## src/rtl/sevenseg_scan_decoder.sv

```systemverilog
// Display readback monitor: samples a multiplexed active-low 7-segment bus,
// decodes each digit, assembles hh:mm:ss and commits the time only after
// STABLE_FRAMES identical, in-range frames have been scanned back to back.
`timescale 1ns/1ps
module sevenseg_scan_decoder #(
  parameter int SYNC_STAGES    = 2,
  parameter int STABLE_FRAMES  = 2,
  parameter int TIMEOUT_CYCLES = 1024
)(
  input  logic       clk,
  input  logic       reset_n,
  input  logic [6:0] seg_in,
  input  logic [5:0] digit_sel,
  input  logic       sample_en,
  output logic [5:0] second,
  output logic [5:0] minute,
  output logic [4:0] hour,
  output logic       time_valid,
  output logic       locked,
  output logic       decode_err,
  output logic       sel_err,
  output logic       range_err,
  output logic       frame_timeout
);

  localparam int MW = (STABLE_FRAMES  < 1) ? 1 : $clog2(STABLE_FRAMES + 1);
  localparam int TW = $clog2(TIMEOUT_CYCLES + 1);
  localparam logic [MW-1:0] MATCH_MAX = MW'(STABLE_FRAMES);
  localparam logic [TW-1:0] TMO_MAX   = TW'(TIMEOUT_CYCLES);

  typedef enum logic [1:0] {COLLECT, EVAL, COMMIT} state_t;

  // Segment pattern -> {valid, digit}; anything off-table (blank included) is invalid.
  function automatic logic [4:0] seg_decode(input logic [6:0] c);
    case (c)
      7'b1000000: return {1'b1, 4'd0};
      7'b1111001: return {1'b1, 4'd1};
      7'b0100100: return {1'b1, 4'd2};
      7'b0110000: return {1'b1, 4'd3};
      7'b0011001: return {1'b1, 4'd4};
      7'b0010010: return {1'b1, 4'd5};
      7'b0000010: return {1'b1, 4'd6};
      7'b1111000: return {1'b1, 4'd7};
      7'b0000000: return {1'b1, 4'd8};
      7'b0010000: return {1'b1, 4'd9};
      default:    return 5'b0_0000;
    endcase
  endfunction

  // 10*tens + ones; 7 bits covers the worst case 99 so range checks see the true value.
  function automatic logic [6:0] to_bin(input logic [3:0] t, input logic [3:0] o);
    return 7'd10 * {3'b000, t} + {3'b000, o};
  endfunction

  // ---------------------------------------------------------------------------
  // Input synchroniser: bus, select and strobe share one chain so they stay aligned
  // ---------------------------------------------------------------------------
  logic [SYNC_STAGES-1:0][13:0] r_sync;

  // Shift {sample_en, digit_sel, seg_in} through SYNC_STAGES flops.
  always_ff @(posedge clk or negedge reset_n) begin
    if (!reset_n) begin
      r_sync <= '0;
    end else begin
      r_sync[0] <= {sample_en, digit_sel, seg_in};
      for (int i = 1; i < SYNC_STAGES; i++) r_sync[i] <= r_sync[i-1];
    end
  end

  logic [6:0] w_seg;
  logic [5:0] w_sel;
  logic       w_en;
  logic [4:0] w_dig;
  logic       w_dig_ok;
  logic       w_onehot;

  assign w_seg    = r_sync[SYNC_STAGES-1][6:0];
  assign w_sel    = r_sync[SYNC_STAGES-1][12:7];
  assign w_en     = r_sync[SYNC_STAGES-1][13];
  assign w_dig    = seg_decode(w_seg);
  assign w_dig_ok = w_dig[4];
  assign w_onehot = (w_sel != 6'd0) && ((w_sel & (w_sel - 6'd1)) == 6'd0);

  // ---------------------------------------------------------------------------
  // State
  // ---------------------------------------------------------------------------
  state_t              r_state, w_state_nx;
  logic [5:0][3:0]     r_shadow;     // digits of the frame being collected
  logic [5:0][3:0]     r_last;       // last in-range frame seen, for stability matching
  logic [5:0]          r_seen;
  logic [TW-1:0]       r_tcnt;
  logic [MW-1:0]       r_match;
  logic                r_locked;
  logic [5:0]          r_second, r_minute;
  logic [4:0]          r_hour;
  logic                r_time_valid, r_decode_err, r_sel_err, r_range_err, r_frame_timeout;

  // Field values of the collected frame (range check) and of the frame to commit.
  logic [6:0] w_f_sec, w_f_min, w_f_hr;
  logic [6:0] w_c_sec, w_c_min, w_c_hr;
  logic       w_range_ok;

  assign w_f_sec    = to_bin(r_shadow[1], r_shadow[0]);
  assign w_f_min    = to_bin(r_shadow[3], r_shadow[2]);
  assign w_f_hr     = to_bin(r_shadow[5], r_shadow[4]);
  assign w_range_ok = (w_f_sec <= 7'd59) && (w_f_min <= 7'd59) && (w_f_hr <= 7'd23);
  assign w_c_sec    = to_bin(r_last[1], r_last[0]);
  assign w_c_min    = to_bin(r_last[3], r_last[2]);
  assign w_c_hr     = to_bin(r_last[5], r_last[4]);

  // Next-state and strobe signals produced by the FSM for the datapath.
  logic [5:0]    w_seen_nx;
  logic [TW-1:0] w_tcnt_nx;
  logic [MW-1:0] w_match_nx;
  logic          w_wr, w_last_ld, w_out_ld, w_locked_nx;
  logic          w_tv_nx, w_dec_nx, w_sel_nx, w_rng_nx, w_tmo_nx;

  // FSM state register.
  always_ff @(posedge clk or negedge reset_n) begin
    if (!reset_n) r_state <= COLLECT;
    else          r_state <= w_state_nx;
  end

  // FSM next state and datapath controls; timeout beats any sample in the same cycle.
  always_comb begin
    w_state_nx  = r_state;
    w_seen_nx   = r_seen;
    w_tcnt_nx   = r_tcnt;
    w_match_nx  = r_match;
    w_locked_nx = r_locked;
    w_wr        = 1'b0;
    w_last_ld   = 1'b0;
    w_out_ld    = 1'b0;
    w_tv_nx     = 1'b0;
    w_dec_nx    = 1'b0;
    w_sel_nx    = 1'b0;
    w_rng_nx    = 1'b0;
    w_tmo_nx    = 1'b0;
    case (r_state)
      COLLECT: begin
        if (r_seen != 6'd0) w_tcnt_nx = r_tcnt + TW'(1);
        if ((r_seen != 6'd0) && (r_tcnt == TMO_MAX)) begin
          w_tmo_nx    = 1'b1;
          w_seen_nx   = 6'd0;
          w_tcnt_nx   = '0;
          w_match_nx  = '0;
          w_locked_nx = 1'b0;
        end else if (w_en) begin
          if (!w_onehot) begin
            w_sel_nx = 1'b1;
          end else if (!w_dig_ok) begin
            w_dec_nx    = 1'b1;
            w_seen_nx   = 6'd0;
            w_tcnt_nx   = '0;
            w_match_nx  = '0;
            w_locked_nx = 1'b0;
          end else begin
            w_wr      = 1'b1;
            w_seen_nx = r_seen | w_sel;
            if (r_seen == 6'd0) w_tcnt_nx = TW'(1);
            if (w_seen_nx == 6'h3F) w_state_nx = EVAL;
          end
        end
      end
      EVAL: begin
        w_seen_nx  = 6'd0;
        w_tcnt_nx  = '0;
        w_state_nx = COLLECT;
        if (!w_range_ok) begin
          w_rng_nx    = 1'b1;
          w_match_nx  = '0;
          w_locked_nx = 1'b0;
        end else begin
          if (r_shadow == r_last) begin
            w_match_nx = (r_match >= MATCH_MAX) ? MATCH_MAX : r_match + MW'(1);
          end else begin
            w_last_ld  = 1'b1;
            w_match_nx = MW'(1);
          end
          if (w_match_nx >= MATCH_MAX) w_state_nx = COMMIT;
        end
      end
      COMMIT: begin
        w_out_ld    = 1'b1;
        w_locked_nx = 1'b1;
        // Announce only real changes, except the first commit after lock was lost.
        w_tv_nx     = (w_c_sec != {1'b0, r_second}) || (w_c_min != {1'b0, r_minute}) ||
                      (w_c_hr != {2'b00, r_hour}) || !r_locked;
        w_state_nx  = COLLECT;
      end
      default: w_state_nx = COLLECT;
    endcase
  end

  // Datapath registers: shadow digits, frame tracking, committed time and pulses.
  always_ff @(posedge clk or negedge reset_n) begin
    if (!reset_n) begin
      r_shadow        <= '0;
      r_last          <= '0;
      r_seen          <= '0;
      r_tcnt          <= '0;
      r_match         <= '0;
      r_locked        <= 1'b0;
      r_second        <= '0;
      r_minute        <= '0;
      r_hour          <= '0;
      r_time_valid    <= 1'b0;
      r_decode_err    <= 1'b0;
      r_sel_err       <= 1'b0;
      r_range_err     <= 1'b0;
      r_frame_timeout <= 1'b0;
    end else begin
      for (int i = 0; i < 6; i++)
        if (w_wr && w_sel[i]) r_shadow[i] <= w_dig[3:0];
      if (w_last_ld) r_last <= r_shadow;
      if (w_out_ld) begin
        r_second <= w_c_sec[5:0];
        r_minute <= w_c_min[5:0];
        r_hour   <= w_c_hr[4:0];
      end
      r_seen          <= w_seen_nx;
      r_tcnt          <= w_tcnt_nx;
      r_match         <= w_match_nx;
      r_locked        <= w_locked_nx;
      r_time_valid    <= w_tv_nx;
      r_decode_err    <= w_dec_nx;
      r_sel_err       <= w_sel_nx;
      r_range_err     <= w_rng_nx;
      r_frame_timeout <= w_tmo_nx;
    end
  end

  assign second        = r_second;
  assign minute        = r_minute;
  assign hour          = r_hour;
  assign time_valid    = r_time_valid;
  assign locked        = r_locked;
  assign decode_err    = r_decode_err;
  assign sel_err       = r_sel_err;
  assign range_err     = r_range_err;
  assign frame_timeout = r_frame_timeout;

endmodule

```

## config.mk

```make
export PLATFORM = ihp-sg13g2
export DESIGN_NAME = sevenseg_scan_decoder
export DESIGN_NICKNAME = d
export VERILOG_FILES = /design/src/rtl/sevenseg_scan_decoder.sv
export SDC_FILE = /design/constraint.sdc
export NUM_CORES = 1
export LEC_CHECK = 0
export BUFFER_PORTS_ARGS = -buffer_cell sg13g2_buf_2
export CAP_MARGIN = 30
export CORE_ASPECT_RATIO = 0.8
export CORE_MARGIN = 20
export CORE_UTILIZATION = 45
export DETAILED_ROUTE_END_ITERATION = 8
export GPL_TIMING_DRIVEN = 0
export PLACE_DENSITY_LB_ADDON = 0.15
export SLEW_MARGIN = 40
export SYNTH_ARGS = -nofsm -noshare
export SYNTH_HDL_FRONTEND = slang
export SYNTH_SLANG_ARGS = --single-unit
```

## constraint.sdc

```tcl
create_clock -name clk -period 2.1 [get_ports clk]
set_input_delay 0.21 -clock clk [delete_from_list [all_inputs] [get_ports clk]]
set_output_delay 0.21 -clock clk [all_outputs]
set_load 0.05 [all_outputs]
```

==> results of run 1 <==
[sequential cells by signal, indices dropped and copies added, names as in the netlist]
signal	count
hour	5
r_sync	28
sel_err	1
r_match	2
r_seen	6
frame_timeout	1
r_state	2
r_shadow	24
second	6
locked	1
minute	6
range_err	1
r_tcnt	11
decode_err	1
r_last	24
time_valid	1
[synth_stat cells]
cell      count  area [um^2]
nor2b_1      14          127
buf_8         7          165
or2_1        14          127
and2_2        1         10.9
dfrbpq_1    120         5880
or3_1         4         50.8
nand2b_1     15          136
nor3_2        1         16.3
a22oi_1      16          174
nor2_1       43          312
nand2_1      45          327
and2_1       11         99.8
mux2_1       59         1070
and3_1        6         76.2
a221oi_1     14          203
or3_2         1         14.5
nand3b_1      4         50.8
nand2_2       2         21.8
nand4_1      26          283
a21o_1       21          267
buf_1        15          109
xor2_1       29          421
or4_1         1         14.5
and4_1        3         43.5
nor4_1       12          131
xnor2_1      52          755
and4_2        1         16.3
buf_4        15          218
nor4_2        1         21.8
nor3_1       25          227
o21ai_1      69          626
buf_2        34          308
inv_1        38          207
a21oi_1      28          254
nor2_2        2         21.8
nand3_1      20          181
buf_16        3          136
[metrics by stage]
step	hold slack [ns]	utilization [%]	instance area, um^2
after floorplan	0.184	-	13100
after global placement	0.184	47.9	13400
after detailed placement	0.184	49.5	13900
after CTS	0.187	55.8	15700
after global routing	0.185	56.0	15700
final	0.187	56.0	15700
[per-layer routing]
layer | global-route usage (%) | vias up
Metal2 | 17.7 | 2699
Metal4 | 0.0605 | 5
Metal5 | 0 | -
Metal1 | - | 3104
Metal3 | 12.7 | 130
[area by class of cell]
cell class                      instances  area share, %
Multi-Input combinational cell        540           38.7
Clock buffer                           49           9.56
Sequential cell                       120           37.4
Buffer                                 74           5.95
Clock inverter                          8          0.277
Inverter                               38           1.32
Timing Repair Buffer                  117           6.82
[kinds of logic after synthesis]
logic type	Yosys count	synth area share (%)
AOI/OAI and AO/OA	148	11.6
and+or+nand+nor	252	17.6
xor gates and xnor gates	81	8.97
muxes	59	8.17
buffers and inverters	112	8.72
DFF	120	44.9
[cell usage in the layout, fill, tap and decap left out, drive strengths merged, types with 21 or more instances in the layout]
cell	n
xnor2	52
nor3	26
nor2	45
nand4	26
a21o	21
o21ai	69
xor2	29
a21oi	28
inv	46
buf	226
dfrbpq	120
nand2	47
mux2	59
[worst max path at each step]
stage	from	to	depth (start not counted)	slack [ns]
floorplan	r_shadow[11]	r_last[2]	11	0.54
global placement	reset_n	second[2]	1	0.14
detailed placement	r_shadow[11]	r_last[6]	13	-0.12
CTS	r_shadow[11]	r_last[6]	13	0.004
global route	r_shadow[2]	r_last[9]	13	-0.01
finish	r_shadow[11]	r_last[11]	13	0.12
[what timing repair did]
action	4_1_cts	5_1_grt
hold buffers	14	0
pin swaps	3	4
gates resized for setup	3	7
endpoints found under the hold margin	14	0
endpoints found under the setup margin	16	16
setup buffers	1	2
gates cloned	0	0
[worst reg2reg max path, stage by stage, from the launching register on]
cell and delay, ns:
dfrbpq_1 0.21, buf_16 0.09, buf_2 0.12, xor2_1 0.16
mux2_1 0.19, o21ai_1 0.08, a221oi_1 0.07, a221oi_1 0.23
buf_2 0.14, nand3_1 0.11, buf_8 0.13, buf_16 0.08
buf_4 0.10, mux2_1 0.15
[power by group]
part / internal [mW] / switching, mW / total (mW)
Clock: 2.26 / 0.889 / 3.15
Sequential: 3.17 / 0.0373 / 3.21
Combinational: 0.0974 / 0.126 / 0.224
Total: 5.53 / 1.05 / 6.59
==> results_dict.tcl, run 1 <==
set metrics [dict create \
    gp_congestion 0.494 \
    ant_nets 0 \
    slew_violations 0 \
    min_path_cells 0 \
    syn-num-nets 788 \
    cpMaxStageDelayCell "a221oi_1" \
    synth_area_mm2 0.0131 \
    critPathKind "flop to flop" \
    highest_layer "Metal5" \
    relSlewSlack_pct 85.7 \
    clk_pin_slew_ns 0.02 \
    critPathTopFamily "buffers and inverters" \
    worstSetupEndpointType "flop" \
    crit_required_ns 2.34 \
    grt_overflow 0 \
    dpl.cell_count 872 \
    hold_end "r_sync[15]" \
    areaGrowthSynthToFinish_pct 20.1 \
    power_density_mw_per_mm2 419 \
    arrival_ns 2.22 \
    grt_max_degree 17 \
    cp-start-kind "flop" \
    crit_fanout 8 \
    cts_sinks 120 \
    drt_first_pass_iters 4 \
    status "finished with violations" \
    multi_input_area_mm2 0.00609 \
    worstHoldStart "r_sync[1]" \
    h-tree-depth 5 \
    hpwl_um 18500 \
    nWellTaps 0 \
    fin_setup_tns_ns 0 \
    regToRegSetupSlack_ns 0.12 \
    vias 5938 \
    timing.rr.start "r_shadow[11]" \
    drive_gt1_share_pct 17.1 \
    antenna_found_initial 0 \
    cts_tree "done" \
    ios 39 \
    fin_skew_ns 0.0122 \
    maxCapViolCount 0 \
    fin_crit_sh_pct 94.1 \
    syn_area_per_cell_um2 17.0 \
    p_leak_nw 890 \
    ys_types 37 \
    numCtsBuffers 49 \
    avgRoutedWirePerCell_um 26.1 \
    crit_buf_inv 6 \
    total_power_mw 6.59 \
    r2r_cells 13 \
    coreArea_mm2 0.0281 \
    fmax_ghz 0.506 \
    design.die.area_mm2 0.0444 \
    metal2_length_um 12500 \
    layout_min_cycle_time_ns 1.98 \
    wl_metal3_um 11500 \
    die_x_um 231 \
    grt_pass1_wl_um 39100 \
    n_fill_cell 1498 \
    clock_path_buffers 3 \
    ys_seq_area_share_pct 44.9 \
    wirelength_um 24700 \
    syn_inst 772 \
    setup_viol 0 \
    hold_viol 0 \
    seqCellArea_mm2 0.00588 \
    grt_pass1_vias 6128 \
    final_cells 946 \
    drv_fanout 1 \
    drc 0 \
    die_h_um 193 \
    initial_core_util_pct 46.6 \
    violations "fanout limit" \
    clock_latency_ns 0.37 \
    vias_per_cell 6.28 \
    r2r-end "r_last[11]" \
    yosys_warnings 1 \
    wl_metal4_um 612 \
    tightest_slew_ns 0.358 \
    ys_seq_elements 120 \
    hold_path.class "flop to flop" \
    slowest_delay_ns 0.23 \
    antenna_cells 0 \
    place.port_buffers 38 \
    clock_tree.root_cell "buf_8" \
    crit_chain "buf_16 -> buf_2 -> xor2_1 -> mux2_1 -> o21ai_1 -> a221oi_1 -> a221oi_1 -> buf_2 -> nand3_1 -> buf_8 -> buf_16 -> buf_4 -> mux2_1" \
    ir_drop_uv 7800 \
    drt_iter0_markers 358 \
    layout.nets 956 \
    post-place-ws_ns -0.117 \
    grt_use_total_pct 7.46 \
    layout_setup_ws_ns 0.123 \
    row_count 39 \
]
Note: power is estimated with default switching activity, not from simulation.
==> inputs of run 2 (changes only) <==
clock period = 2.2 ns   (was 2.1 ns; I/O delays follow)
==> run 2 against run 1 <==
The flow still finishes with violations (fanout limit); non-clock buffer count is 2 lower; clock-buffer cell count did not move; register-to-register slack got worse by 0.04 ns; worst hold slack lost 0.0018 ns; largest power group unchanged; via count hardly changed; final cell count decreased by 0.21%; global-route usage barely moved; clock power fell by 4%; critical path type unchanged; power decreased by 4.6%; sequential share of layout area is 0.078 points higher.
==> results_dict.tcl, run 2 (same netlist as run 1, synthesis figures left out) <==
set metrics [dict create \
    status "finished with violations" \
    violations "fanout limit" \
    critPathKind "flop to flop" \
    grt_max_degree 17 \
    hold_end "r_sync[26]" \
    layout_min_cycle_time_ns 2.11 \
    switching_share_pct 16.0 \
    areaGrowthSynthToFinish_pct 19.8 \
    cpMaxStageDelayCell "a221oi_1" \
    place.port_buffers 38 \
    ant_nets 0 \
    vias_per_cell 6.29 \
    crit_fanout 8 \
    worstSetupEndpointType "flop" \
    drt_first_pass_iters 4 \
    antenna_found_initial 0 \
    design.die.area_mm2 0.0444 \
    drt_iter0_markers 286 \
    crit_required_ns 2.44 \
    relSlewSlack_pct 85.9 \
    clock_latency_ns 0.37 \
    p_int_mw 5.28 \
    drc 0 \
    n_fill_cell 1496 \
    cp-start-kind "flop" \
    layout_setup_ws_ns 0.0871 \
    hold_path.class "flop to flop" \
    tightest_slew_ns 0.354 \
    grt_overflow 0 \
    die_x_um 231 \
    hold_viol 0 \
    grt_use_total_pct 7.46 \
    grt_pass1_wl_um 39100 \
    setup_viol 0 \
    min_path_cells 0 \
    pwr-share-seq_pct 48.7 \
    clk_pin_slew_ns 0.02 \
    final_common_cell "dfrbpq_1" \
    regToRegSetupSlack_ns 0.09 \
    timing.rr.start "r_shadow[11]" \
    fin_skew_ns 0.0170 \
    largest_register_ffs 28 \
    slowest_delay_ns 0.22 \
    slew_violations 0 \
    ir_drop_uv 7450 \
    numCtsBuffers 49 \
    crit_buf_inv 6 \
    reg_top3 "r_sync x28, r_last x24, r_shadow x24" \
    post-place-ws_ns -0.0175 \
    h-tree-depth 5 \
    wirelength_um 24500 \
    ios 39 \
    placed_area_mm2 0.0139 \
    layout.nets 954 \
    coreArea_mm2 0.0281 \
    p_leak_nw 892 \
    drive_gt1_share_pct 17.1 \
    grt_pass1_vias 6124 \
    r2r_cells 13 \
    r2r-end "r_last[14]" \
    top_register "r_sync" \
    drv_fanout 1 \
    power_switching_mw 1.00 \
    rsz0062_at_grt "no" \
    final_cell_mix "dfrbpq_1 (120), buf_2 (77), buf_1 (73)" \
    power_density_mw_per_mm2 400 \
    critPathTopFamily "buffers and inverters" \
    p_clk_share_pct 47.9 \
    total_power_mw 6.29 \
    avgRoutedWirePerCell_um 26.0 \
    dpl.cell_count 872 \
    combPwrFrac_pct 3.4 \
    initial_core_util_pct 46.6 \
    clock_tree.root_cell "buf_8" \
    cts_sinks 120 \
    row_count 39 \
    final_cells 944 \
    cts_tree "done" \
    fin_area_mm2 0.0157 \
    clock_path_buffers 3 \
    fmax_ghz 0.473 \
    worstHoldStart "r_sync[12]" \
    die_h_um 193 \
    maxCapViolCount 0 \
    hpwl_um 18500 \
    gp_congestion 0.494 \
    crit_chain "buf_16 -> buf_1 -> xor2_1 -> mux2_1 -> o21ai_1 -> a221oi_1 -> a221oi_1 -> buf_2 -> nand3_1 -> buf_8 -> buf_16 -> buf_2 -> mux2_1" \
    antenna_cells 0 \
    fin_setup_tns_ns 0 \
    fin_crit_sh_pct 96.0 \
    vias 5936 \
    nWellTaps 0 \
    arrival_ns 2.35 \
]
[run 2: cell count changes in the layout (fill, tap and decap cells not counted), sizes merged]
cell | previous run | this run
buf | 226 | 224
[run 2: cell type report]
| class | instances | area, um^2 | share of cell area (%) |
|---|---|---|---|
| buffer | 74 | 936 | 5.96 |
| clock inverter | 8 | 43.5 | 0.277 |
| inverter | 38 | 207 | 1.32 |
| sequential | 120 | 5880 | 37.5 |
| timing repair buffer | 115 | 1040 | 6.62 |
| clock buffer | 49 | 1500 | 9.58 |
| multi-input combinational | 540 | 6090 | 38.8 |
[run 2: metrics by stage]
step | hold slack (ns) | util (%)
2_1_floorplan | 0.184 | -
3_3_place_gp | 0.184 | 47.9
3_5_place_dp | 0.184 | 49.5
4_1_cts | 0.187 | 55.8
5_1_grt | 0.185 | 55.9
6_report | 0.185 | 55.9
[run 2: worst max path at each step]
stage	from	to	slack (ns)	depth (start not counted)
finish	r_shadow[11]	r_last[14]	0.09	13
global route	r_shadow[11]	r_last[9]	0.0007	14
detailed placement	r_shadow[11]	r_last[6]	-0.02	13
CTS	r_shadow[5]	r_last[6]	0.004	13
floorplan	r_shadow[11]	r_last[2]	0.64	11
global placement	reset_n	second[2]	0.23	1
[run 2: routing by layer]
layer | up-vias | wire length (um) | track usage (%)
Metal1 | 3096 | - | -
Metal2 | 2703 | 12500 | 17.7
Metal3 | 130 | 11500 | 12.7
Metal4 | 7 | 490 | 0.0605
Metal5 | - | 62 | 0
[run 2: power groups by stage]
stage                     combinational (mW)  sequential, mW  clock, mW
after floorplan                        0.116            3.08          0
after global placement                 0.176            3.09          0
after detailed placement               0.195            3.08          0
after CTS                              0.212            3.06       3.04
after global routing                   0.238            3.07       3.16
final                                  0.214            3.06       3.01
[run 2: repair_timing]
action,4_1_cts,5_1_grt
setup buffers,1,0
pin swaps,1,1
gates resized for setup,0,6
setup endpoints to repair,16,16
endpoints found under the hold margin,14,0
hold buffers,14,0
